==> src/rtl/alu_share_if.sv <==
// Requester-side bundle for alu_share_arbiter: an operation request handshake
// plus the matching response handshake for one requester.
interface alu_share_if #(
  parameter int WIDTH = 32
);
  logic             req_valid;
  logic             req_ready;
  logic [WIDTH-1:0] req_src_a;
  logic [WIDTH-1:0] req_src_b;
  logic [3:0]       req_ctrl;
  logic             req_ign_exc;
  logic             rsp_valid;
  logic             rsp_ready;
  logic [WIDTH-1:0] rsp_res;
  logic             rsp_zero;
  logic             rsp_exc;
  logic [4:0]       rsp_exc_code;

  modport master (
    output req_valid, req_src_a, req_src_b, req_ctrl, req_ign_exc, rsp_ready,
    input  req_ready, rsp_valid, rsp_res, rsp_zero, rsp_exc, rsp_exc_code
  );

  modport slave (
    input  req_valid, req_src_a, req_src_b, req_ctrl, req_ign_exc, rsp_ready,
    output req_ready, rsp_valid, rsp_res, rsp_zero, rsp_exc, rsp_exc_code
  );
endinterface

==> src/rtl/alu_share_arbiter.sv <==
// Time-shares one combinational ALU between the EX stage (port 0) and the
// coprocessor path (port 1): registered issue stage, one response buffer per port.
module alu_share_arbiter #(
  parameter bit FIXED_PRIO = 1'b0,
  parameter int WIDTH      = 32
) (
  input  logic             clk,
  input  logic             rst_n,
  alu_share_if.slave       io_port0,
  alu_share_if.slave       io_port1,
  output logic [WIDTH-1:0] o_alu_src_a,
  output logic [WIDTH-1:0] o_alu_src_b,
  output logic [3:0]       o_alu_ctrl,
  output logic             o_alu_ign_exc,
  input  logic [WIDTH-1:0] i_alu_res,
  input  logic             i_alu_zero,
  input  logic             i_alu_exc,
  input  logic [4:0]       i_alu_exc_code
);

  logic [1:0]            w_req_valid;
  logic [1:0]            w_rsp_ready;
  logic [1:0][WIDTH-1:0] w_src_a;
  logic [1:0][WIDTH-1:0] w_src_b;
  logic [1:0][3:0]       w_ctrl;
  logic [1:0]            w_ign_exc;
  logic [1:0]            w_inflight;
  logic [1:0]            w_elig;
  logic [1:0]            w_grant;
  logic [1:0]            w_drain;
  logic                  w_pick1;

  logic                  r_rr_ptr;
  logic                  r_vld_p1;
  logic                  r_owner_p1;
  logic [WIDTH-1:0]      r_src_a_p1;
  logic [WIDTH-1:0]      r_src_b_p1;
  logic [3:0]            r_ctrl_p1;
  logic                  r_ign_exc_p1;

  logic [1:0]            r_vld_p2;
  logic [1:0][WIDTH-1:0] r_res_p2;
  logic [1:0]            r_zero_p2;
  logic [1:0]            r_exc_p2;
  logic [1:0][4:0]       r_exc_code_p2;

  assign w_req_valid = {io_port1.req_valid,   io_port0.req_valid};
  assign w_rsp_ready = {io_port1.rsp_ready,   io_port0.rsp_ready};
  assign w_src_a     = {io_port1.req_src_a,   io_port0.req_src_a};
  assign w_src_b     = {io_port1.req_src_b,   io_port0.req_src_b};
  assign w_ctrl      = {io_port1.req_ctrl,    io_port0.req_ctrl};
  assign w_ign_exc   = {io_port1.req_ign_exc, io_port0.req_ign_exc};

  // A port with an op in the issue stage or a full buffer may not accept,
  // even if that buffer is being drained this very cycle.
  assign w_inflight = {r_vld_p1 & r_owner_p1, r_vld_p1 & ~r_owner_p1};
  assign w_elig     = w_req_valid & ~w_inflight & ~r_vld_p2;
  assign w_pick1    = FIXED_PRIO ? 1'b0 : r_rr_ptr;
  assign w_drain    = r_vld_p2 & w_rsp_ready;

  always_comb begin
    w_grant = 2'b00;
    if (rst_n) begin
      if (w_elig[0] && !(w_elig[1] && w_pick1)) begin
        w_grant[0] = 1'b1;
      end else if (w_elig[1]) begin
        w_grant[1] = 1'b1;
      end
    end
  end

  // p0 -> p1: accept into the issue stage that drives the shared ALU
  always_ff @(posedge clk or negedge rst_n) begin
    if (!rst_n) begin
      r_rr_ptr     <= 1'b0;
      r_vld_p1     <= 1'b0;
      r_owner_p1   <= 1'b0;
      r_src_a_p1   <= '0;
      r_src_b_p1   <= '0;
      r_ctrl_p1    <= '0;
      r_ign_exc_p1 <= 1'b0;
    end else begin
      r_vld_p1 <= |w_grant;
      if (|w_grant) begin
        r_rr_ptr     <= w_grant[0];
        r_owner_p1   <= w_grant[1];
        r_src_a_p1   <= w_src_a[w_grant[1]];
        r_src_b_p1   <= w_src_b[w_grant[1]];
        r_ctrl_p1    <= w_ctrl[w_grant[1]];
        r_ign_exc_p1 <= w_ign_exc[w_grant[1]];
      end
    end
  end

  // p1 -> p2: capture ALU outputs into the owner's response buffer
  always_ff @(posedge clk or negedge rst_n) begin
    if (!rst_n) begin
      r_vld_p2      <= '0;
      r_res_p2      <= '0;
      r_zero_p2     <= '0;
      r_exc_p2      <= '0;
      r_exc_code_p2 <= '0;
    end else begin
      for (int i = 0; i < 2; i++) begin
        if (w_inflight[i]) begin
          r_vld_p2[i]      <= 1'b1;
          r_res_p2[i]      <= i_alu_res;
          r_zero_p2[i]     <= i_alu_zero;
          r_exc_p2[i]      <= i_alu_exc;
          r_exc_code_p2[i] <= i_alu_exc_code;
        end else if (w_drain[i]) begin
          r_vld_p2[i] <= 1'b0;
        end
      end
    end
  end

  assign o_alu_src_a   = r_src_a_p1;
  assign o_alu_src_b   = r_src_b_p1;
  assign o_alu_ctrl    = r_ctrl_p1;
  assign o_alu_ign_exc = r_ign_exc_p1;

  assign io_port0.req_ready    = w_grant[0];
  assign io_port0.rsp_valid    = r_vld_p2[0];
  assign io_port0.rsp_res      = r_res_p2[0];
  assign io_port0.rsp_zero     = r_zero_p2[0];
  assign io_port0.rsp_exc      = r_exc_p2[0];
  assign io_port0.rsp_exc_code = r_exc_code_p2[0];

  assign io_port1.req_ready    = w_grant[1];
  assign io_port1.rsp_valid    = r_vld_p2[1];
  assign io_port1.rsp_res      = r_res_p2[1];
  assign io_port1.rsp_zero     = r_zero_p2[1];
  assign io_port1.rsp_exc      = r_exc_p2[1];
  assign io_port1.rsp_exc_code = r_exc_code_p2[1];

endmodule
==> src/flat_wrapper.sv <==
// flat-port wrapper written by rule: the top's interface ports become plain ports
module alu_share_arbiter_flat 
#(
  parameter bit FIXED_PRIO = 1'b0,
  parameter int WIDTH      = 32
)
  (clk, rst_n, o_alu_src_a, o_alu_src_b, o_alu_ctrl, o_alu_ign_exc, i_alu_res, i_alu_zero, i_alu_exc, i_alu_exc_code, io_port0_req_valid, io_port0_req_src_a, io_port0_req_src_b, io_port0_req_ctrl, io_port0_req_ign_exc, io_port0_rsp_ready, io_port0_req_ready, io_port0_rsp_valid, io_port0_rsp_res, io_port0_rsp_zero, io_port0_rsp_exc, io_port0_rsp_exc_code, io_port1_req_valid, io_port1_req_src_a, io_port1_req_src_b, io_port1_req_ctrl, io_port1_req_ign_exc, io_port1_rsp_ready, io_port1_req_ready, io_port1_rsp_valid, io_port1_rsp_res, io_port1_rsp_zero, io_port1_rsp_exc, io_port1_rsp_exc_code);
  alu_share_if #(.WIDTH(WIDTH)) io_port0_i ();
  alu_share_if #(.WIDTH(WIDTH)) io_port1_i ();
  input  logic clk;
  input  logic rst_n;
  output logic [WIDTH-1:0] o_alu_src_a;
  output logic [WIDTH-1:0] o_alu_src_b;
  output logic [3:0] o_alu_ctrl;
  output logic o_alu_ign_exc;
  input  logic [WIDTH-1:0] i_alu_res;
  input  logic i_alu_zero;
  input  logic i_alu_exc;
  input  logic [4:0] i_alu_exc_code;
  input wire logic [$bits(io_port0_i.req_valid)-1:0] io_port0_req_valid;
  input wire logic [$bits(io_port0_i.req_src_a)-1:0] io_port0_req_src_a;
  input wire logic [$bits(io_port0_i.req_src_b)-1:0] io_port0_req_src_b;
  input wire logic [$bits(io_port0_i.req_ctrl)-1:0] io_port0_req_ctrl;
  input wire logic [$bits(io_port0_i.req_ign_exc)-1:0] io_port0_req_ign_exc;
  input wire logic [$bits(io_port0_i.rsp_ready)-1:0] io_port0_rsp_ready;
  output wire logic [$bits(io_port0_i.req_ready)-1:0] io_port0_req_ready;
  output wire logic [$bits(io_port0_i.rsp_valid)-1:0] io_port0_rsp_valid;
  output wire logic [$bits(io_port0_i.rsp_res)-1:0] io_port0_rsp_res;
  output wire logic [$bits(io_port0_i.rsp_zero)-1:0] io_port0_rsp_zero;
  output wire logic [$bits(io_port0_i.rsp_exc)-1:0] io_port0_rsp_exc;
  output wire logic [$bits(io_port0_i.rsp_exc_code)-1:0] io_port0_rsp_exc_code;
  input wire logic [$bits(io_port1_i.req_valid)-1:0] io_port1_req_valid;
  input wire logic [$bits(io_port1_i.req_src_a)-1:0] io_port1_req_src_a;
  input wire logic [$bits(io_port1_i.req_src_b)-1:0] io_port1_req_src_b;
  input wire logic [$bits(io_port1_i.req_ctrl)-1:0] io_port1_req_ctrl;
  input wire logic [$bits(io_port1_i.req_ign_exc)-1:0] io_port1_req_ign_exc;
  input wire logic [$bits(io_port1_i.rsp_ready)-1:0] io_port1_rsp_ready;
  output wire logic [$bits(io_port1_i.req_ready)-1:0] io_port1_req_ready;
  output wire logic [$bits(io_port1_i.rsp_valid)-1:0] io_port1_rsp_valid;
  output wire logic [$bits(io_port1_i.rsp_res)-1:0] io_port1_rsp_res;
  output wire logic [$bits(io_port1_i.rsp_zero)-1:0] io_port1_rsp_zero;
  output wire logic [$bits(io_port1_i.rsp_exc)-1:0] io_port1_rsp_exc;
  output wire logic [$bits(io_port1_i.rsp_exc_code)-1:0] io_port1_rsp_exc_code;
  assign io_port0_i.req_valid = io_port0_req_valid;
  assign io_port0_i.req_src_a = io_port0_req_src_a;
  assign io_port0_i.req_src_b = io_port0_req_src_b;
  assign io_port0_i.req_ctrl = io_port0_req_ctrl;
  assign io_port0_i.req_ign_exc = io_port0_req_ign_exc;
  assign io_port0_i.rsp_ready = io_port0_rsp_ready;
  assign io_port0_req_ready = io_port0_i.req_ready;
  assign io_port0_rsp_valid = io_port0_i.rsp_valid;
  assign io_port0_rsp_res = io_port0_i.rsp_res;
  assign io_port0_rsp_zero = io_port0_i.rsp_zero;
  assign io_port0_rsp_exc = io_port0_i.rsp_exc;
  assign io_port0_rsp_exc_code = io_port0_i.rsp_exc_code;
  assign io_port1_i.req_valid = io_port1_req_valid;
  assign io_port1_i.req_src_a = io_port1_req_src_a;
  assign io_port1_i.req_src_b = io_port1_req_src_b;
  assign io_port1_i.req_ctrl = io_port1_req_ctrl;
  assign io_port1_i.req_ign_exc = io_port1_req_ign_exc;
  assign io_port1_i.rsp_ready = io_port1_rsp_ready;
  assign io_port1_req_ready = io_port1_i.req_ready;
  assign io_port1_rsp_valid = io_port1_i.rsp_valid;
  assign io_port1_rsp_res = io_port1_i.rsp_res;
  assign io_port1_rsp_zero = io_port1_i.rsp_zero;
  assign io_port1_rsp_exc = io_port1_i.rsp_exc;
  assign io_port1_rsp_exc_code = io_port1_i.rsp_exc_code;
  alu_share_arbiter #(.FIXED_PRIO(FIXED_PRIO), .WIDTH(WIDTH)) u_core (.clk(clk), .rst_n(rst_n), .io_port0(io_port0_i), .io_port1(io_port1_i), .o_alu_src_a(o_alu_src_a), .o_alu_src_b(o_alu_src_b), .o_alu_ctrl(o_alu_ctrl), .o_alu_ign_exc(o_alu_ign_exc), .i_alu_res(i_alu_res), .i_alu_zero(i_alu_zero), .i_alu_exc(i_alu_exc), .i_alu_exc_code(i_alu_exc_code));
endmodule
==> config.mk <==
export PLATFORM = asap7
export DESIGN_NAME = alu_share_arbiter_flat
export DESIGN_NICKNAME = d
export VERILOG_FILES = /design/src/rtl/alu_share_if.sv /design/src/rtl/alu_share_arbiter.sv /design/src/flat_wrapper.sv
export SDC_FILE = /design/constraint.sdc
export NUM_CORES = 1
export LEC_CHECK = 0
export ABC_AREA = 1
export BUFFER_PORTS_ARGS = -buffer_cell BUFx2_ASAP7_75t_R
export CELL_PAD_IN_SITES_DETAIL_PLACEMENT = 1
export CELL_PAD_IN_SITES_GLOBAL_PLACEMENT = 1
export CORE_MARGIN = 1
export CORE_UTILIZATION = 35
export CORNER = BC
export DETAILED_ROUTE_END_ITERATION = 16
export HOLD_SLACK_MARGIN = 5.0
export PLACE_DENSITY = 0.85
export SLEW_MARGIN = 40
export SYNTH_ARGS = -nofsm -noshare
export SYNTH_HDL_FRONTEND = slang
export SYNTH_SLANG_ARGS = --single-unit
==> constraint.sdc <==
# times in ps, capacitances in fF
create_clock -name clk -period 410 [get_ports clk]
set_input_delay 41 -clock clk [delete_from_list [all_inputs] [get_ports clk]]
set_output_delay 41 -clock clk [all_outputs]
set_load 5 [all_outputs]
==> flow_metrics.py, run 1 <==
metrics = {
    "logic_synthesis": {
        "synth-compound-area-share": 0.190,
        "synthTopCellsByArea": "DFFASRHQNx1 (46%), NOR2x1 (10%), INVx1 (10%)",
        "synth_cell_types": 15,
        "synthCells": 1019,
        "ys_seq_area_frac": 0.463,
        "synth_xor_area_frac": 0,
        "synth_simple_gate_area_share": 0.210,
        "ys_ff_latch": 152,
        "synth_comb_area_leader": "simple AND/OR/NAND/NOR gates",
        "synth_area_per_cell_um2": 0.122,
        "yosysTopAreaCell": "DFFASRHQNx1",
        "syn_area_um2": 124,
        "synth_top_cell_area_share": 0.463,
        "synthAdderAreaFrac": 0,
        "ys_warn_count": 1,
    },
    "clocking": {
        "tritoncts": "built",
        "cts_setup_buffers": 0,
        "cts.sinks": 152,
        "insertion_delay_ps": 63,
        "clk_pin_slew_ps": 14,
        "cts-root-buf": "BUFx4",
        "cts_resized": 0,
        "clock_path_buffers": 2,
        "numCtsBuffers": 17,
        "cts_hold_buf": 222,
        "cts_max_level": 4,
    },
    "finish": {
        "diodes": 0,
        "regArea_um2": 57.6,
        "layout_common_cells": "BUFx2 (556), INVx1 (292), DFFASRHQNx1 (152), TIEHIx1 (152), NOR2x1 (149)",
        "fillers": 2656,
        "drive_gt1_frac": 0.354,
        "final_common_cell": "BUFx2",
        "final_util": 0.514,
        "nets": 1891,
        "area_growth_pct": 44.6,
        "multiInputGateArea_um2": 49.9,
    },
    "timing": {
        "post-route-period-util": 0.934,
        "fin_crit_ps": 383,
        "finalMaxSlewViolations": 0,
        "hold_violations": 0,
        "rsz0062_at_grt": "no",
        "fin_tns_setup_ps": 0,
        "relSlewSlack": 0.459,
        "setup_viol": 0,
        "whs_ps": 13.4,
        "worstMarginPinSlew_ps": 173,
        "fin_worst_skew_ps": 3.56,
        "max_clock_freq_mhz": 2610,
    },
    "routing": {
        "drc": 0,
        "dr.pass1.iters": 4,
        "vias": 11100,
        "drt-wirelength-per-cell_um": 2.14,
        "wirelength_um": 3990,
        "avgViaCountPerCell": 5.99,
        "antenna_left": 0,
        "drtIter0Drc": 241,
    },
    "pwr": {
        "total_power_mw": 3.65,
        "cellInternalPower_mw": 2.01,
        "p_sw_frac": 0.450,
        "pwr-share-comb": 0.540,
        "p_sw_mw": 1.64,
        "powerDensity_nw_per_um2": 20200,
        "pwr-share-seq": 0.301,
        "p_leak_nw": 85.7,
        "power_frac_clock": 0.159,
        "peakVddDrop_v": 0.00411,
    },
    "worst_setup_path": {
        "worstSetupStartpointType": "register",
        "cp-end-kind": "output port",
        "crit_chain": "INVx2, NOR2x2, NOR2x1, OAI21x1, BUFx6f, BUFx16f, NOR2x1, BUFx2",
        "crit_path_max_fanout": 45,
        "critPathKind": "reg -> out",
        "crit_top_cell": "NOR2x1",
        "critical-path-slowest-cell": "DFFASRHQNx1",
        "worstPathArrival_ps": 342,
        "max_stage_delay_ps": 51,
        "cp_num_buf_inv": 4,
        "cp_data_required_time_ps": 369,
        "critPathTopFamily": "buffers and inverters",
    },
    "floorplanning": {
        "dieArea_um2": 435,
        "die_height_um": 20.9,
        "core_um2": 350,
        "io_pins": 334,
        "row_count": 69,
        "die_w_um": 20.9,
        "initial_core_util": 0.356,
    },
    "placed_design": {
        "io_buffers": 333,
        "place_congestion": 0.563,
        "dp_hpwl_um": 2430,
    },
    "global_route": {
        "grt_pass1_vias": 11300,
        "grt_max_degree": 83,
        "grt_pass1_wl_um": 6090,
        "overflow": 0,
        "grt_usage": 0.110,
    },
    "outcome": {
        "status": "finished, final reports clean",
    },
    "run": {
        "cap_violations": 0,
    },
    "hold_path": {
        "hp-class": "in -> reg",
    },
}
==> worst min-delay path, stage by stage <==
cell and delay [ps]:
BUFx2 10, BUFx2 12, BUFx2 13, AO21x1 14
==> flip-flops by register name, indices dropped and copies added, names as in the netlist, 2 cells and up <==
name and count:
u_core.r_vld_p2 2, u_core.r_zero_p2 2, u_core.io_port0.rsp_res 32, u_core.o_alu_ctrl 4
u_core.o_alu_src_a 32, u_core.io_port0.rsp_exc_code 5, u_core.o_alu_src_b 32, u_core.io_port1.rsp_res 32
u_core.r_exc_p2 2, u_core.io_port1.rsp_exc_code 5
==> logic make-up (layout without fill, tap and decap cells) <==
| family | after synthesis | in the layout |
|---|---|---|
| flops | 152 | 152 |
| buf+inv | 347 | 898 |
| simple gates | 296 | 296 |
| compound gates | 223 | 223 |
| other cells | 1 | 152 |
==> final cells by class <==
class | count | area share
well taps | 138 | 0.0223
clock inverters | 8 | 0.00364
multi-input cells | 519 | 0.277
tie cells | 152 | 0.0369
flip-flops and latches | 152 | 0.320
inverters | 295 | 0.0722
clock buffers | 24 | 0.0271
repair buffers | 571 | 0.240
==> cells in the mapped netlist <==
cell type    count
AND2x2           1
AOI21x1         70
OAI21x1         72
INVx2            2
NOR2x2           2
NAND2x1        142
AO21x1          81
NOR2x1         149
TIEHIx1          1
INVx6            1
BUFx2           36
INVx1          292
BUFx3           16
NOR3x1           2
DFFASRHQNx1    152
==> power groups by stage <==
stage / clock network (mW) / logic [mW] / registers [mW]
after floorplan: 0 / 1.38 / 1.08
after detailed placement: 0 / 1.85 / 1.10
final: 0.579 / 1.97 / 1.10
after global placement: 0 / 1.84 / 1.10
after CTS: 0.587 / 1.94 / 1.09
after global routing: 0.604 / 2.05 / 1.11
==> metal layers <==
metal | track usage | part of all wire | routed length [um] | vias up
M7 | 0 | 0 | 0 | -
M6 | 0 | 0 | 0 | 0
M5 | 0.0305 | 0.039 | 157 | 2
M4 | 0.0596 | 0.14 | 559 | 182
M3 | 0.230 | 0.50 | 1980 | 806
M2 | 0.220 | 0.32 | 1290 | 5983
M1 | - | - | - | 4170
==> per-stage QoR <==
step	setup WS (ps)	instance area, um2	instances
6_report	27.2	180	1859
3_5_place_dp	112	157	1598
3_3_place_gp	119	157	1598
2_1_floorplan	197	131	1170
5_1_grt	21.0	180	1859
4_1_cts	52.5	178	1852
==> final timing paths <==
check,start,endpoint,slack [ps],depth (start not counted)
max in group asynchronous,rst_n,u_core.io_port1.rsp_res[2]$_DFFE_PN0P_,320,5
hold reg to reg,u_core.o_alu_src_a[28]$_DFFE_PN0P_,u_core.o_alu_src_a[28]$_DFFE_PN0P_,50,3
setup / recovery,u_core.r_owner_p1$_DFFE_PN0P_,io_port0_req_ready,27,8
hold / removal,i_alu_res[17],u_core.io_port1.rsp_res[17]$_DFFE_PN0P_,13,4
min in group asynchronous,rst_n,u_core.o_alu_src_a[12]$_DFFE_PN0P_,19,4
setup reg to reg,u_core.r_owner_p1$_DFFE_PN0P_,u_core.o_alu_src_b[5]$_DFFE_PN0P_,82,10
(Power assumes the default switching activity.)
==> run 2: changes to the inputs <==
CORE_UTILIZATION = 42   (was 35)
PLACE_DENSITY = 0.95   (was 0.85)
==> run 2 against run 1 <==
Effect of this change:
- worst hold slack got worse by 7.5 ps
- combinational power barely moved
- global-route usage rose by 2.6 points
- clock power fell by 9.0%
- routed wire length rose by 4.0%
- register-to-register slack got worse by 2 ps
- sequential share of layout area rose by 0.52 points
- sequential cell count did not move
- critical endpoint is now u_core.o_alu_src_a[30]$_DFFE_PN0P_
- largest cell class unchanged
==> flow_metrics.py, run 2 (same netlist as run 1, synthesis figures left out) <==
metrics = {
    "outcome": {
        "status": "finished, final reports clean",
    },
    "placed_design": {
        "dp_slack_ps": 130,
        "place_congestion": 0.542,
        "dp_hpwl_um": 2500,
        "io_buffers": 333,
    },
    "routing": {
        "wl_m2_um": 1290,
        "antenna_left": 0,
        "dr_wl_m3_um": 2160,
        "dr.pass1.iters": 4,
        "wirelength_um": 4150,
        "drtIter0Drc": 257,
        "vias": 11200,
        "dr_wl_m4_um": 506,
        "drt-wirelength-per-cell_um": 2.29,
        "drc": 0,
        "avgViaCountPerCell": 6.21,
    },
    "worst_setup_path": {
        "r2r_start": "u_core.r_vld_p1$_DFF_PN0_",
        "crit_path_max_fanout": 62,
        "critPathKind": "reg -> reg",
        "worstPathArrival_ps": 376,
        "r2r_slack_ps": 80,
        "worstSetupStartpointType": "register",
        "cp-end-kind": "register",
        "timing.rr.end": "u_core.o_alu_src_a[30]$_DFFE_PN0P_",
        "startpoint": "u_core.r_vld_p1$_DFF_PN0_",
        "cp_data_required_time_ps": 457,
        "reg2reg_depth": 8,
        "critPathCapture": "u_core.o_alu_src_a[30]$_DFFE_PN0P_",
    },
    "global_route": {
        "grt_pass1_wl_um": 6250,
        "overflow": 0,
        "grt_max_degree": 98,
        "grt_pass1_vias": 11400,
        "grt_usage": 0.136,
    },
    "hold_path": {
        "hp-class": "in -> reg",
    },
    "timing": {
        "whs_ps": 5.83,
        "worstMarginPinSlew_ps": 202,
        "rsz0062_at_grt": "no",
        "fin_tns_setup_ps": 0,
        "setup_viol": 0,
        "post-route-period-util": 0.804,
        "max_clock_freq_mhz": 3030,
        "fin_worst_skew_ps": 4.45,
        "fin_crit_ps": 330,
        "relSlewSlack": 0.370,
        "finalMaxSlewViolations": 0,
        "hold_violations": 0,
        "finalWorstSetupSlack_ps": 80.3,
    },
    "finish": {
        "layout_common_cells": "BUFx2 (526), INVx1 (292), DFFASRHQNx1 (152), TIEHIx1 (152), NOR2x1 (149)",
        "diodes": 0,
        "area_growth_pct": 42.3,
        "nets": 1856,
        "final_common_cell": "BUFx2",
        "drive_gt1_frac": 0.341,
    },
    "clocking": {
        "cts_resized": 0,
        "clk_pin_slew_ps": 14,
        "cts_max_level": 4,
        "insertion_delay_ps": 63,
        "cts-root-buf": "BUFx4",
        "clock_path_buffers": 2,
        "tritoncts": "built",
        "numCtsBuffers": 17,
        "cts.sinks": 152,
    },
    "pwr": {
        "powerDensity_nw_per_um2": 20300,
        "pwr-share-comb": 0.546,
        "peakVddDrop_v": 0.00846,
        "power_frac_clock": 0.147,
        "p_sw_frac": 0.468,
        "pwr-share-seq": 0.307,
        "p_sw_mw": 1.68,
        "cellInternalPower_mw": 1.91,
        "p_leak_nw": 81.9,
    },
    "floorplanning": {
        "io_pins": 334,
        "core_um2": 292,
        "die_height_um": 19.2,
        "row_count": 63,
        "dieArea_um2": 369,
        "die_w_um": 19.2,
        "initial_core_util": 0.426,
    },
    "run": {
        "cap_violations": 0,
    },
}
[run 2: worst max-delay path, cell delays in order (launching register included)]
cell and delay (ps):
DFFASRHQNx1 55, NOR2x2 50, NOR3x2 21, OAI21x1 39, BUFx24 37, NOR2x1 24, OAI21x1 10, BUFx2 18
NAND2x1 8
[run 2: area by class of cell]
type | instances | area, um2
Clock inverter | 13 | 2.38
Tap cell | 126 | 3.67
Tie cell | 152 | 6.65
Clock buffer | 18 | 3.54
Fill cell | 2388 | 115
Multi-Input combinational cell | 519 | 49.9
Inverter | 295 | 13.0
Timing Repair Buffer | 536 | 40.4
Sequential cell | 152 | 57.6
[run 2: stage by stage]
step,instance area [um2],utilization,total power [mW],cells
after global placement,157,0.537,2.93,1585
after global routing,177,0.607,3.69,1811
after detailed placement,157,0.537,2.96,1585
final,177,0.607,3.59,1811
after CTS,177,0.604,3.54,1805
after floorplan,131,-,2.47,1170
[run 2: timing repair]
item / in CTS / in global routing
setup buffers: 0 / 0
hold buffers: 189 / 5
hold endpoints to repair: 147 / 12
[run 2: how the worst min path moves through the flow]
stage,from,endpoint,slack [ps],cells past startpoint
floorplan,rst_n,u_core.io_port0.rsp_exc_code[0]$_DFFE_PN0P_,24,0
global placement,u_core.r_vld_p2[1]$_DFFE_PN0P_,u_core.r_vld_p2[1]$_DFFE_PN0P_,44,1
detailed placement,u_core.r_vld_p2[1]$_DFFE_PN0P_,u_core.r_vld_p2[1]$_DFFE_PN0P_,45,1
CTS,io_port1_req_src_a[20],u_core.o_alu_src_a[20]$_DFFE_PN0P_,5,5
global route,io_port1_req_src_b[6],u_core.o_alu_src_b[6]$_DFFE_PN0P_,5,5
finish,io_port0_req_src_a[10],u_core.o_alu_src_a[10]$_DFFE_PN0P_,6,5
[run 2: power by group through the flow]
stage / Sequential, mW / Clock (mW) / Combinational (mW)
floorplan: 1.08 / 0 / 1.38
global placement: 1.10 / 0 / 1.83
detailed placement: 1.11 / 0 / 1.86
CTS: 1.10 / 0.527 / 1.92
global route: 1.11 / 0.546 / 2.03
finish: 1.10 / 0.527 / 1.96
[run 2: layer usage]
layer  track usage  vias to the layer above
M3           0.301                      847
M2           0.267                     6102
M5          0.0393                        2
M1               -                     4099
M7               0                        -
M6               0                        0
M4          0.0547                      189
